--- src/rtl/lc3_control_fsm.sv ---
// LC-3 multi-cycle control sequencer.
// It fetches one instruction, decodes it, then either executes it in one
// cycle or runs one memory access using a req/ready handshake.
// HALT and FAULT are terminal states that only rst can leave.
module lc3_control_fsm #(
  parameter int unsigned WAIT_TIMEOUT = 16
) (
  input  logic        clk,
  input  logic        rst,
  input  logic [15:0] instr,
  input  logic [2:0]  nzp,
  input  logic        mem_ready,
  output logic [1:0]  pc_sel,
  output logic        alu_b_sel,
  output logic        mem_to_reg,
  output logic [1:0]  alu_op,
  output logic        ir_load,
  output logic        pc_load,
  output logic        reg_write,
  output logic        cc_load,
  output logic        mem_req,
  output logic        mem_we,
  output logic        addr_sel,
  output logic        halted,
  output logic        fault
);

  // A timeout of 0 disables the timeout, but the counter still keeps a 1-bit floor
  localparam int unsigned CNT_W = (WAIT_TIMEOUT > 0) ? $clog2(WAIT_TIMEOUT + 1) : 1;

  localparam logic [3:0] OP_BR   = 4'b0000;
  localparam logic [3:0] OP_ADD  = 4'b0001;
  localparam logic [3:0] OP_LD   = 4'b0010;
  localparam logic [3:0] OP_ST   = 4'b0011;
  localparam logic [3:0] OP_AND  = 4'b0101;
  localparam logic [3:0] OP_LDR  = 4'b0110;
  localparam logic [3:0] OP_STR  = 4'b0111;
  localparam logic [3:0] OP_NOT  = 4'b1001;
  localparam logic [3:0] OP_JMP  = 4'b1100;
  localparam logic [3:0] OP_TRAP = 4'b1111;

  typedef enum logic [2:0] {
    S_FETCH,
    S_DECODE,
    S_EXEC,
    S_MEM_RD,
    S_MEM_WR,
    S_HALT,
    S_FAULT
  } state_t;

  state_t           state_q, state_d;
  logic [CNT_W-1:0] cnt_q, cnt_d;
  logic             run_q;
  logic [3:0]       opcode;
  logic             timeout_hit;
  logic [CNT_W-1:0] cnt_inc;
  logic             unused_instr;

  assign opcode       = instr[15:12];
  assign unused_instr = ^{instr[8:6], instr[4:0]};

  // The timeout fires on the cycle whose missing ready would take the count to WAIT_TIMEOUT
  assign timeout_hit = (WAIT_TIMEOUT != 0) && (cnt_q == CNT_W'(WAIT_TIMEOUT - 1));
  assign cnt_inc     = (cnt_q == {CNT_W{1'b1}}) ? cnt_q : cnt_q + CNT_W'(1);

  // State, wait counter, and a run flag that holds every output at 0 until the first edge after reset
  always_ff @(posedge clk or posedge rst) begin
    if (rst) begin
      state_q <= S_FETCH;
      cnt_q   <= '0;
      run_q   <= 1'b0;
    end else begin
      state_q <= state_d;
      cnt_q   <= cnt_d;
      run_q   <= 1'b1;
    end
  end

  // Next state, next counter value, and the control outputs for the current state
  always_comb begin
    state_d    = state_q;
    cnt_d      = '0;
    pc_sel     = 2'b00;
    alu_b_sel  = 1'b0;
    mem_to_reg = 1'b0;
    alu_op     = 2'b00;
    ir_load    = 1'b0;
    pc_load    = 1'b0;
    reg_write  = 1'b0;
    cc_load    = 1'b0;
    mem_req    = 1'b0;
    mem_we     = 1'b0;
    addr_sel   = 1'b0;
    halted     = 1'b0;
    fault      = 1'b0;

    if (!run_q) begin
      state_d = S_FETCH;
    end else begin
      unique case (state_q)
        S_FETCH: begin
          mem_req = 1'b1;
          if (mem_ready) begin
            ir_load = 1'b1;
            pc_load = 1'b1;
            state_d = S_DECODE;
          end else if (timeout_hit) begin
            state_d = S_FAULT;
          end else begin
            cnt_d = cnt_inc;
          end
        end

        S_DECODE: begin
          case (opcode)
            OP_ADD, OP_AND, OP_NOT, OP_BR, OP_JMP: state_d = S_EXEC;
            OP_LD, OP_LDR:                         state_d = S_MEM_RD;
            OP_ST, OP_STR:                         state_d = S_MEM_WR;
            OP_TRAP:                               state_d = S_HALT;
            default:                               state_d = S_FAULT;
          endcase
        end

        S_EXEC: begin
          state_d = S_FETCH;
          case (opcode)
            OP_ADD: begin
              alu_op    = 2'b00;
              alu_b_sel = instr[5];
              reg_write = 1'b1;
              cc_load   = 1'b1;
            end
            OP_AND: begin
              alu_op    = 2'b01;
              alu_b_sel = instr[5];
              reg_write = 1'b1;
              cc_load   = 1'b1;
            end
            OP_NOT: begin
              alu_op    = 2'b10;
              reg_write = 1'b1;
              cc_load   = 1'b1;
            end
            OP_BR: begin
              pc_sel  = 2'b01;
              pc_load = |(instr[11:9] & nzp);
            end
            OP_JMP: begin
              pc_sel  = 2'b10;
              pc_load = 1'b1;
            end
            default: ;
          endcase
        end

        S_MEM_RD: begin
          mem_req  = 1'b1;
          addr_sel = 1'b1;
          if (mem_ready) begin
            mem_to_reg = 1'b1;
            reg_write  = 1'b1;
            cc_load    = 1'b1;
            state_d    = S_FETCH;
          end else if (timeout_hit) begin
            state_d = S_FAULT;
          end else begin
            cnt_d = cnt_inc;
          end
        end

        S_MEM_WR: begin
          mem_req  = 1'b1;
          mem_we   = 1'b1;
          addr_sel = 1'b1;
          if (mem_ready) begin
            state_d = S_FETCH;
          end else if (timeout_hit) begin
            state_d = S_FAULT;
          end else begin
            cnt_d = cnt_inc;
          end
        end

        S_HALT:  halted = 1'b1;
        S_FAULT: fault  = 1'b1;
        default: state_d = S_FAULT;
      endcase
    end
  end

endmodule

--- config.mk ---
export PLATFORM = asap7
export DESIGN_NAME = lc3_control_fsm
export DESIGN_NICKNAME = d
export VERILOG_FILES = /design/src/rtl/lc3_control_fsm.sv
export SDC_FILE = /design/constraint.sdc
export NUM_CORES = 1
export LEC_CHECK = 0
export BUFFER_PORTS_ARGS = -buffer_cell BUFx2_ASAP7_75t_R
export CAP_MARGIN = 20
export CORE_UTILIZATION = 50
export CORNER = WC
export CTS_BUF_LIST = BUFx8_ASAP7_75t_R
export CTS_CLUSTER_DIAMETER = 10
export DETAILED_ROUTE_END_ITERATION = 12
export PLACE_DENSITY = 0.94
export SLEW_MARGIN = 5
export SYNTH_ARGS = -nofsm -noshare
export SYNTH_HDL_FRONTEND = slang
export SYNTH_SLANG_ARGS = --single-unit
export TNS_END_PERCENT = 5
--- constraint.sdc ---
# times in ps, capacitances in fF
create_clock -name clk -period 430 [get_ports clk]
set_input_delay 43 -clock clk [delete_from_list [all_inputs] [get_ports clk]]
set_output_delay 43 -clock clk [all_outputs]
set_load 2 [all_outputs]
# Word level (Yosys, flattened, before mapping)
# Memory sizes are Yosys's and may differ from the RTL's.
# Index checks and enable logic that the tools add are counted.
[word_totals]
output_inout_bits = 15
word_cells = 68
romBits = 48
inputBits = 22
ff_bits = 9
n_memories = 1
[mem_list]
columns = ["name", "words", "width", "read_ports", "rd_ports_with_merged_regs", "write_ports", "line_no", "source"]
rows = [
  ["(no name shown)", 16, 3, 1, 0, 0, "116", "case (opcode)"],
]
[op_classes]
n_eq_ne = 14
n_mux = 40
n_bitwise = 1
addsub = 1
reduce_logical = 8
[ops]
columns = ["op", "count"]
rows = [
  ["$mux 5", 5],
  ["$mux 1", 21],
  ["$pmux 3 s5", 1],
  ["$mux 3", 4],
  ["$eq 3x3->1 const B", 3],
  ["$reduce_or 3->1", 3],
  ["$eq 4x4->1 const B", 2],
  ["$mux 2", 4],
  ["$pmux 2 s2", 2],
  ["$eq 3x2->1 const B", 2],
  ["$pmux 1 s2", 3],
  ["$reduce_or 2->1", 3],
  ["$add 5x1->5 const B", 1],
  ["$eq 5x4->1 const B", 1],
  ["$eq 5x5->1 const B", 1],
  ["$ne 5x5->1 const B", 1],
  ["$eq 4x1->1 const B", 1],
  ["$eq 4x3->1 const B", 1],
  ["$logic_not 4->1", 1],
  ["$and 3x3->3", 1],
  ["$eq 3x1->1 const B", 1],
  ["$logic_not 3->1", 1],
  ["$ne 2x2->1 const B", 1],
]

# Depth between registers and ports, before layout
# Gate-level depths: netlist (run 1).
[logic_depth]
ltp_word = 6
depth_mapped = 7
ltp_nobuf = 5

# Worst setup path before layout (run 1)
# No wires, ideal clock.
[synth_path]
kind = "reg-to-output"
startpoint = "register state_q[0]"
endpoint = "output port pc_load"
required_ps = 387.0
slack_ps = 35.9
n_path_buf = 0
t_arrival_ps = 351.1
stages_incl_launch_ff = 6
cell_sequence = "DFFASRHQNx1 -> INVx1 -> OR5x1 -> OR4x1 -> INVx3 -> AO211x2"
[synth_between]
elab_chain_cells = 3
word_cells_on_any_way = 4
classes_between = "eq/ne (1); mux (2); reduce/logical (1)"
[synth_lines]
columns = ["item", "line_no", "source"]
rows = [
  ["start: declaration", "52", "state_t state_q, state_d;"],
  ["start signal: assignment", "74", "state_q <= state_d;"],
  ["$eq 3x2->1 or $logic_not 3->1 (tied branches)", "101", "unique case (state_q)"],
  ["$pmux 1 s2 (*)", "101", ""],
  ["$mux 1 (*)", "98", "if (!run_q) begin"],
  ["end: declaration", "18", "output logic pc_load,"],
]
# Mark *: on every way between the ends. The rest lies on a longest branch, timed or not.

# Worst setup path after layout (run 1)
# Ends and elaborated chain as after synthesis.

==> results.md, run 1 <==
* Share of cells above drive strength 1 at between 40% and 50%
* Cell taking the most area after synthesis: DFFASRHQNx1
* First-pass GRT wire length at roughly 400 um
* DIE HEIGHT at ~6.7 um
* P_leak at around 0.18 uW
* Crit start category: flip-flop
* Worst hold path type: in -> async
* H-tree depth at 1
* Clock buffer depth at 2
* Final core utilization at 70.5%
* Commonest non-fill, non-tap cell in the layout: BUFx2
* Pin count of the biggest net entering global routing at 10
* Fmax at 2.28 GHz
* Footprint of the multi-input gates at between 6 and 7 um2
* Starting density of the core at between 50% and 60%
* Setup slack after layout at -8.78 ps
* Hpwl dp at about 200 um
* Place WS at about 45 ps
* Final Net Count at 157
* Total Neg Setup Slack at -8.78 ps
* Sequential share of power at 24.5%
* DRC at 0
* Register area share after synthesis at 31.2%
* Clk sink count at 9
* Mapped Area at about 11 um2
* Largest cells by area after synthesis: DFFASRHQNx1, AND3x1, INVx1
* Clock Power Share at 43.5%
* Synth top area share at ~31%
* Setup Skew at 1.12 ps
* Critical path type: reg -> out
* Synth Register Bits at 9
* Required time of the critical path at around 390 ps
* Clk Latency, worst-skew pair at 59 ps
* Layout area overhead at 37.7%
* Routability cong. at around 0.5
* FILL cells at a little over 100
* Pins over their slew limit at 0
* M4 wire len at between 20 and 25 um
* Fin area at ~15 um2
* Reg area at about 3.4 um2
* Comb pwr share at between 30% and 40%
* PwrDens at approximately 4000 mW/mm2
* Violated checks: negative setup slack
* Clk slew on worst S/H paths at approximately 15 ps
* Post-placement cell area at ~14 um2
* Fin crit period at between 400 and 500 ps
* Critical Path AT at 396 ps
* Grt ovf at 0
* Ys flop type: DFFASRHQNx1
* Worst setup EP type: output port
* Final wirelength at approximately 250 um
* Avg WL per Cell at 1.46 um
* DIE AREA at between 40 and 50 um2
* Synth Area per Inst at between 0.1 and 0.15 um2
* FP Rows at 17
* Switch Pwr at roughly 18 uW
* I/O Buffers at 28
* DRT antenna net count at 0
* Max_slew headroom at around 65%
* DR WL M3 at 136 um
* Routed vias at between 900 and 1000
* YS warnings at 1
* N_diodes at 0
* RSZ-0062 raised after global routing: true
* Power Internal at just over 40 uW
* CTS tree: built
* Via/cell ratio at ~5.8
* Die Wd at 6.67 um
* IO Count at 37
* Asr flop ratio synth at between 90% and 100%
* Final hold vios at 0
* TritonRoute pass-1 iters at 3
* Starting DRT DRC Count at 35
* M2 Wirelength at 70 um
* Clock root buffer: BUFx8
* TritonCTS Buffers at 3
* Cts hold-fix bufs at 0
* Distinct cells, synth at 29
* # setup viols final at 1
* Mapped Cells at 93
* Tcrit/Tclk final at 102%
* MaxCap Viol Count at 0
* CP max FO at 2
* Worst Tran Pin Value at roughly 110 ps
* Switching part of the total at a little under a third
* Status: finished, violations left
* Number of global-route vias before repair at about 970
* Most frequent cells in the layout: BUFx2, AND3x1, INVx1
* Core region area at 21.3 um2
* GR Util All Layers at between 7 and 8%
* Worst vdd ir at about 0.0026 V
metal layers:
metal,up-vias,track usage (%),part of all wire (%)
M4,21,3.30,9.4
M3,67,15.9,56
M2,498,12.8,29
M5,0,2.49,5.7
M1,386,-,-
M6,0,0,0
M7,-,0,0
cell type report:
| class | count | area share (%) |
|---|---|---|
| inverters | 14 | 4.46 |
| well taps | 34 | 6.60 |
| repair buffers | 37 | 18.9 |
| multi-input cells | 60 | 40.6 |
| flip-flops and latches | 9 | 22.7 |
| tie cells | 10 | 2.91 |
| clock buffers | 3 | 3.49 |
| clock inverters | 1 | 0.291 |
repair_timing:
item	4_1_cts	5_1_grt
gates resized for setup	4	2
setup buffers	3	1
endpoints found under the setup margin	6	7
hold endpoints to repair	0	0
pin swaps	3	2
power by group through the flow:
| stage | clock, uW | combinational, uW | sequential, uW |
|---|---|---|---|
| after floorplan | 0 | 13.4 | 14.6 |
| after global placement | 0 | 17.1 | 14.5 |
| after detailed placement | 0 | 17.4 | 14.6 |
| after CTS | 25.7 | 18.4 | 14.4 |
| after global routing | 26.5 | 19.7 | 14.5 |
| final | 25.6 | 18.9 | 14.4 |
logic make-up (layout without fill, tap and decap cells):
family | Yosys count | after routing | synth area share (%)
and+or+nand+nor | 42 | 42 | 35.0
DFF | 9 | 9 | 31.2
buffers and inverters | 23 | 55 | 13.0
other | 1 | 10 | 0.401
AOI/OAI and AO/OA | 18 | 18 | 20.4
cell usage after synthesis, types with 2 or more instances:
cell type	number
OR2x2	2
DFFASRHQNx1	9
AOI21x1	3
NAND2x1	4
AO21x1	4
INVx1	12
OR3x1	6
AND3x1	14
AO32x1	2
BUFx3	2
NOR2x1	6
OR4x1	2
BUFx2	6
OA21x2	2
AND2x2	5
sequential cells by signal (all words and copies together), names as in the netlist:
| name | cells |
|---|---|
| cnt_q | 5 |
| state_q | 3 |
| run_q | 1 |
critical path, cell delays in order, from the launching register on:
cell and delay (ps):
DFFASRHQNx1 92, INVx2 18, OR5x1 75, OR4x1 72, INVx3 15, AO211x2 40, BUFx6f 25
metrics by stage:
| stage | power (uW) | cells | hold slack, ps |
|---|---|---|---|
| floorplan | 28.0 | 102 | 44.5 |
| global placement | 31.6 | 160 | 75.3 |
| detailed placement | 32.0 | 160 | 76.9 |
| CTS | 58.6 | 167 | 11.4 |
| global route | 60.7 | 168 | 16.8 |
| finish | 58.9 | 168 | 11.1 |
path summary, 6_finish.rpt:
| path | from | endpoint | slack [ps] | cells past startpoint |
|---|---|---|---|---|
| max | state_q[0] | pc_load | -9 | 6 |
| min | rst | cnt_q[0] | 11 | 2 |
| max reg2reg | cnt_q[2] | state_q[0] | 60 | 5 |
| min reg2reg | cnt_q[0] | cnt_q[1] | 113 | 2 |
| max in group asynchronous | rst | run_q | 395 | 2 |
| min in group clk | mem_ready | cnt_q[4] | 31 | 3 |
No activity file was read; power rests on OpenSTA's default activity.
==> inputs of run 2 (changes only) <==
CELL_PAD_IN_SITES_DETAIL_PLACEMENT = 1   (was unset)
CELL_PAD_IN_SITES_GLOBAL_PLACEMENT = 1   (was unset)
CORE_UTILIZATION = 37   (was 50)
==> run 2 against run 1 <==
The flow still finishes with violations (negative setup slack). Non-clock buffer count is 1 lower. Sequential cell count did not move. First-iteration DRC count decreased by 71%. Combinational power is essentially flat. Sequential power is essentially flat. Critical path type unchanged. Largest cell class unchanged. Largest power group unchanged.
==> results.md, run 2 (same netlist as run 1, synthesis figures left out) <==
* Worst Tran Pin Value at 117 ps (was 114 ps)
* Violated checks: negative setup slack (unchanged)
* Clk Latency, worst-skew pair at 60 ps (was 59 ps)
* N_diodes at 0 (unchanged)
* Cts hold-fix bufs at 0 (unchanged)
* Clk slew on worst S/H paths at 16 ps (was 15 ps)
* DRT antenna net count at 0 (unchanged)
* Clk sink count at 9 (unchanged)
* Core region area at 27.7 um2 (was 21.3 um2)
* Critical Path AT at 397 ps (was 396 ps)
* PwrDens at 4000 mW/mm2 (was 3920 mW/mm2)
* Required time of the critical path at 387 ps (about the same)
* Number of global-route vias before repair at 1007 (was 965)
* Tcrit/Tclk final at 102% (about the same)
* Fin area at 15.0 um2 (unchanged)
* Final Net Count at 156 (was 157)
* Clock root buffer: BUFx8 (unchanged)
* Largest registers: cnt_q x5, state_q x3, run_q x1 (unchanged)
* DRC at 0 (unchanged)
* Pins over their slew limit at 0 (unchanged)
* TritonCTS Buffers at 3 (unchanged)
* Worst hold path type: in -> async (unchanged)
* Share of cells above drive strength 1 at 42.9% (was 42.5%)
* CTS tree: built (unchanged)
* P_leak at 0.175 uW (was 0.181 uW)
* IO Count at 37 (unchanged)
* Setup slack after layout at -10.2 ps (was -8.78 ps)
* DIE AREA at 55.2 um2 (was 44.5 um2)
* Die Wd at 7.43 um (was 6.67 um)
* Hpwl dp at 226 um (was 199 um)
* Starting DRT DRC Count at 10 (was 35)
* Clock buffer depth at 2 (unchanged)
* GR Util All Layers at 6.56% (was 7.10%)
* Max FFs per register at 5 (unchanged)
* # setup viols final at 1 (unchanged)
* Fmax at 2.27 GHz (was 2.28 GHz)
* Pin count of the biggest net entering global routing at 10 (unchanged)
* Setup Skew at 1.23 ps (was 1.12 ps)
* Routability cong. at 0.502 (was 0.501)
* Most frequent cells in the layout: BUFx2, AND3x1, INVx1 (unchanged)
* M2 Wirelength at 90 um (was 70 um)
* Starting density of the core at 39.4% (was 51.2%)
* MaxCap Viol Count at 0 (unchanged)
* Status: finished, violations left (unchanged)
* Worst vdd ir at 0.00167 V (was 0.00257 V)
* Crit start category: flip-flop (unchanged)
* Reg-to-reg slack, setup at 55 ps (was 60 ps)
* First-pass GRT wire length at 463 um (was 391 um)
* Layout area overhead at 37.7% (unchanged)
* CP max FO at 2 (unchanged)
* RSZ-0062 raised after global routing: true (unchanged)
* TritonRoute pass-1 iters at 3 (unchanged)
* Routed vias at 995 (was 972)
* Critical path type: reg -> out (unchanged)
* Finished Layout Cells at 171 (was 168)
* DR WL M3 at 149 um (was 136 um)
* Avg WL per Cell at 1.67 um (was 1.46 um)
* I/O Buffers at 28 (unchanged)
* DIE HEIGHT at 7.43 um (was 6.67 um)
* Place WS at 26.5 ps (was 45.4 ps)
* Final hold vios at 0 (unchanged)
* WHS at 11.0 ps (was 11.1 ps)
* H-tree depth at 1 (unchanged)
* Placed Cells incl. Taps at 163 (was 160)
* Via/cell ratio at 5.82 (was 5.79)
* M4 wire len at 23 um (unchanged)
* Grt ovf at 0 (unchanged)
* Commonest non-fill, non-tap cell in the layout: BUFx2 (unchanged)
* Post-placement cell area at 14.0 um2 (about the same)
* Worst setup EP type: output port (unchanged)
* Max_slew headroom at 63.5% (was 64.5%)
* Biggest register: cnt_q (unchanged)
* Total power at 60.1 uW (was 58.9 uW)
* Final wirelength at 286 um (was 245 um)
* FP Rows at 19 (was 17)
* Fin crit period at 440 ps (was 439 ps)
[run 2: metal layers]
layer	GRT usage (%)	share of wire, %
M5	3.92	8.0
M7	0	0
M6	0	0
M2	12.4	31
M3	13.5	52
M4	2.25	8.0
[run 2: power by group]
| part | switching [uW] | internal, uW | total, uW | leakage (uW) |
|---|---|---|---|---|
| Sequential | 0.845 | 13.6 | 14.4 | 0.0176 |
| Combinational | 10.3 | 8.69 | 19.1 | 0.147 |
| Clock | 7.58 | 18.9 | 26.5 | 0.0106 |
| Total | 18.7 | 41.2 | 60.1 | 0.175 |
[run 2: worst max-delay path, stage by stage, from the launching register on]
cell and delay, ps:
DFFASRHQNx1 93, INVx2 18, OR5x1 73, OR4x1 70
INVx3 17, AO211x2 41, BUFx6f 25
[run 2: worst paths after layout]
path | startpoint | end | cells after the start
min | rst | cnt_q[0] | 2
max in group asynchronous | rst | state_q[0] | 2
max | state_q[2] | pc_load | 6
min in group clk | mem_ready | cnt_q[4] | 3
min reg2reg | cnt_q[4] | cnt_q[4] | 2
max reg2reg | state_q[1] | cnt_q[1] | 6
[run 2: per-stage QoR]
| stage | TNS (ps) | util, % |
|---|---|---|
| floorplan | 0 | - |
| global placement | 0 | 50.5 |
| detailed placement | 0 | 50.5 |
| CTS | -3.16 | 54.0 |
| global route | -52.3 | 54.3 |
| finish | -10.2 | 54.3 |
[run 2: timing repair]
item / CTS / global route
setup endpoints to repair: 2 / 7
setup buffers: 4 / 0
pin swaps: 3 / 1
gates resized for setup: 3 / 2
[run 2: final cells by class]
class	instances	area (um2)
timing repair buffer	36	2.71
clock buffer	3	0.525
tie	10	0.437
multi-input combinational	60	6.11
clock inverter	1	0.0583
fill	221	12.7
inverter	14	0.671
tap	38	1.11
sequential	9	3.41
==> inputs of run 3 (changes only) <==
--- a/config.mk
+++ b/config.mk
@@ -6,9 +6,10 @@
 export NUM_CORES = 1
 export LEC_CHECK = 0
+export ABC_AREA = 1
 export BUFFER_PORTS_ARGS = -buffer_cell BUFx2_ASAP7_75t_R
 export CAP_MARGIN = 20
 export CELL_PAD_IN_SITES_DETAIL_PLACEMENT = 1
 export CELL_PAD_IN_SITES_GLOBAL_PLACEMENT = 1
-export CORE_UTILIZATION = 37
+export CORE_UTILIZATION = 39
 export CORNER = WC
 export CTS_BUF_LIST = BUFx8_ASAP7_75t_R
==> constraint.sdc (replaced) <==
# times in ps, capacitances in fF
create_clock -name clk -period 430 [get_ports clk]
set_input_delay 107.5 -clock clk [delete_from_list [all_inputs] [get_ports clk]]
set_output_delay 107.5 -clock clk [all_outputs]
set_load 2 [all_outputs]
==> run 3 against run 2 <==
Count of clock-buffer cells in the layout stayed put. Sequential share of layout area is 3.7 points lower. Critical path depth is 1 lower. The run still ends with negative setup slack unresolved. Critical path type unchanged. Setup slack worse by 26 ps.
==> results.md, run 3 <==
* Status: finished, violations left (unchanged)
* Violated checks: negative setup slack (unchanged)
* PwrDens at 4560 mW/mm2 (was 4000 mW/mm2)
* Largest registers: cnt_q x5, state_q x3, run_q x1 (unchanged)
* Tcrit/Tclk final at 109% (was 102%)
* Setup slack after layout at -36.6 ps (was -10.2 ps)
* Via/cell ratio at 5.22 (was 5.82)
* Fmax at 2.14 GHz (was 2.27 GHz)
* Most instantiated cells after synthesis: NAND2x1, INVx1, NOR2x1, DFFASRHQNx1, AOI21x1 (was AND3x1, INVx1, DFFASRHQNx1)
* TritonCTS Buffers at 3 (unchanged)
* Biggest register: cnt_q (unchanged)
* DIE AREA at 60.6 um2 (was 55.2 um2)
* Routed vias at 1060 (was 995)
* Placed Cells incl. Taps at 195 (was 163)
* DRC at 0 (unchanged)
* CP peak stage delay at 116 ps (was 93 ps)
* Final Net Count at 184 (was 156)
* GR Util All Layers at 6.49% (was 6.56%)
* Routability cong. at 0.474 (was 0.502)
* Critical path type: reg -> out (unchanged)
* Largest cells by area after synthesis: DFFASRHQNx1, NAND2x1, NOR2x1 (was DFFASRHQNx1, AND3x1, INVx1)
* CTS tree: built (unchanged)
* Grt ovf at 0 (unchanged)
* Switch Pwr at 30.8 uW (was 18.7 uW)
* Comb pwr share at 47.1% (was 31.8%)
* Avg WL per Cell at 1.51 um (was 1.67 um)
* DIE HEIGHT at 7.78 um (was 7.43 um)
* Switching part of the total at 37.7% (was 31.2%)
* Most frequent cells in the layout: BUFx2, INVx1, NAND2x1 (was BUFx2, AND3x1, INVx1)
* Mapped Area at 13.0 um2 (was 10.9 um2)
* Setup Skew at 1.36 ps (was 1.23 ps)
* Starting density of the core at 40.2% (was 39.4%)
* Worst setup EP type: output port (unchanged)
* Total power at 81.7 uW (was 60.1 uW)
* Clock root buffer: BUFx8 (unchanged)
* Max FFs per register at 5 (unchanged)
* Mapped Cells at 111 (was 93)
* Crit start category: flip-flop (unchanged)
* FILL cells at 268 (was 221)
* Max_slew headroom at 61.8% (was 63.5%)
* Register area share after synthesis at 26.1% (was 31.2%)
* TritonRoute pass-1 iters at 3 (unchanged)
* Pins over their slew limit at 0 (unchanged)
* MaxCap Viol Count at 0 (unchanged)
* Final hold vios at 0 (unchanged)
* Critical Path AT at 359 ps (was 397 ps)
* Pin count of the biggest net entering global routing at 10 (unchanged)
* Total Neg Setup Slack at -198 ps (was -10.2 ps)
* Final core utilization at 55.2% (was 54.3%)
* H-tree depth at 1 (unchanged)
* Die Wd at 7.78 um (was 7.43 um)
* Top-count cell post-synth: NAND2x1 (was AND3x1)
* Worst hold path type: in -> async (unchanged)
* RSZ-0062 raised after global routing: true (unchanged)
* IO Count at 37 (unchanged)
* Clk slew on worst S/H paths at 16 ps (about the same)
* Commonest non-fill, non-tap cell in the layout: BUFx2 (unchanged)
* Starting DRT DRC Count at 8 (was 10)
* YS warnings at 1 (unchanged)
* Layout area overhead at 37.3% (was 37.7%)
* Clock Power Share at 31.7% (was 44.1%)
* Cell taking the most area after synthesis: DFFASRHQNx1 (unchanged)
* Finished Layout Cells at 203 (was 171)
* Number of global-route vias before repair at 1095 (was 1007)
* P_leak at 0.224 uW (was 0.175 uW)
* CP max FO at 5 (was 2)
* Synth Area per Inst at 0.118 um2 (was 0.117 um2)
* Worst vdd ir at 0.00263 V (was 0.00167 V)
* Synth Register Bits at 9 (unchanged)
* CP max-delay cell: DFFASRHQNx1 (unchanged)
* DRT antenna net count at 0 (unchanged)
* Buf+Inv Stages, Crit Path at 2 (was 3)
* Share of cells above drive strength 1 at 44.1% (was 42.9%)
* Core region area at 32.5 um2 (was 27.7 um2)
* CP top delay family: flip-flops (was simple AND/OR/NAND/NOR gates)
* Clk sink count at 9 (unchanged)
* Final wirelength at 306 um (was 286 um)
* Clk Latency, worst-skew pair at 59 ps (was 60 ps)
* Asr flop ratio synth at 100% (unchanged)
* Clock buffer depth at 2 (unchanged)
* I/O Buffers at 28 (unchanged)
* # setup viols final at 11 (was 1)
* Hpwl dp at 259 um (was 226 um)
* Required time of the critical path at 323 ps (was 387 ps)
* N_diodes at 0 (unchanged)
* Fin crit period at 467 ps (was 440 ps)
* Power Internal at 50.7 uW (was 41.2 uW)
* Ys flop type: DFFASRHQNx1 (unchanged)
* Synth top area share at 26.1% (was 31.2%)
* First-pass GRT wire length at 499 um (was 463 um)
* FP Rows at 21 (was 19)
* Worst Tran Pin Value at 122 ps (was 117 ps)
* Distinct cells, synth at 29 (unchanged)
* CP Cell Sequence: INVx1 -> AND3x1 -> AND3x2 -> AO21x1 -> BUFx3 (was INVx2 -> OR5x1 -> OR4x1 -> INVx3 -> AO211x2 -> BUFx6f)
* Sequential share of power at 21.3% (was 24.0%)
[run 3: cell count changes after synthesis, sizes merged, moves of 5 or more]
cell,change
NAND2,+12
AND3,-9
NOR2,+8
INV,+5
OAI21,+5
[run 3: layer usage]
layer  vias up  wire length (um)  global-route usage (%)
M6           0                 0                       0
M2         564               113                    12.7
M4          10                21                    2.03
M3          46               165                    15.1
M5           0                 5                    1.45
M1         440                 -                       -
M7           -                 0                       0
[run 3: what timing repair did]
item | 4_1_cts | 5_1_grt
pin swaps | 3 | 4
gates resized for setup | 5 | 9
hold buffers | 0 | 0
setup buffers | 4 | 0
setup endpoints to repair | 13 | 13
[run 3: power groups by stage]
stage / logic (uW) / clock network (uW) / registers, uW
finish: 38.5 / 25.9 / 17.4
global route: 40.6 / 26.7 / 17.5
CTS: 37.6 / 26.3 / 17.3
detailed placement: 35.2 / 0 / 17.6
global placement: 34.4 / 0 / 17.5
floorplan: 30.0 / 0 / 16.8
[run 3: worst register-to-register path: stages (launching register included)]
cell and delay, ps:
DFFASRHQNx1 118, INVx2 25, BUFx3 39, AOI21x1 30, BUFx2 45, NOR2x2 27
AOI21x1 23, OAI21x1 19
[run 3: path summary, 6_finish.rpt]
kind | slack, ps | cells after the start | end | from
worst max-delay path | -37 | 5 | reg_write | state_q[1]
worst min-delay path | 78 | 2 | cnt_q[4] | rst
worst max register to register | 74 | 7 | state_q[1] | state_q[0]
worst min register to register | 120 | 2 | cnt_q[4] | cnt_q[4]
max in group asynchronous | 327 | 2 | state_q[1] | rst
min in group clk | 114 | 4 | state_q[0] | mem_ready
[run 3: through the flow]
step / hold slack (ps) / instance area, um2 / setup WS, ps
after floorplan: 104 / 13.5 / 0.437
after global placement: 115 / 16.7 / 5.22
after detailed placement: 118 / 16.7 / 0.529
after CTS: 77.8 / 17.7 / -34.9
after global routing: 79.8 / 17.9 / -47.6
final: 78.1 / 17.9 / -36.6
[run 3: layout make-up]
type / count / area, um2 / share of cell area, %
tie: 10 / 0.437 / 2.44
sequential: 9 / 3.41 / 19.0
tap: 42 / 1.22 / 6.83
clock inverter: 1 / 0.0437 / 0.244
timing repair buffer: 42 / 3.28 / 18.3
clock buffer: 3 / 0.525 / 2.93
multi-input combinational: 77 / 8.11 / 45.2
inverter: 19 / 0.889 / 4.96
[run 3: cells by family (layout without fill, tap and decap cells)]
| group | after synthesis | count (layout) | share of synthesized area (%) |
|---|---|---|---|
| buffers and inverters | 24 | 65 | 12.3 |
| and+or+nand+nor | 54 | 54 | 41.2 |
| DFF | 9 | 9 | 26.1 |
| AOI/OAI and AO/OA | 22 | 22 | 18.8 |
| other | 1 | 10 | 0.335 |
| xor gates and xnor gates | 1 | 1 | 1.23 |
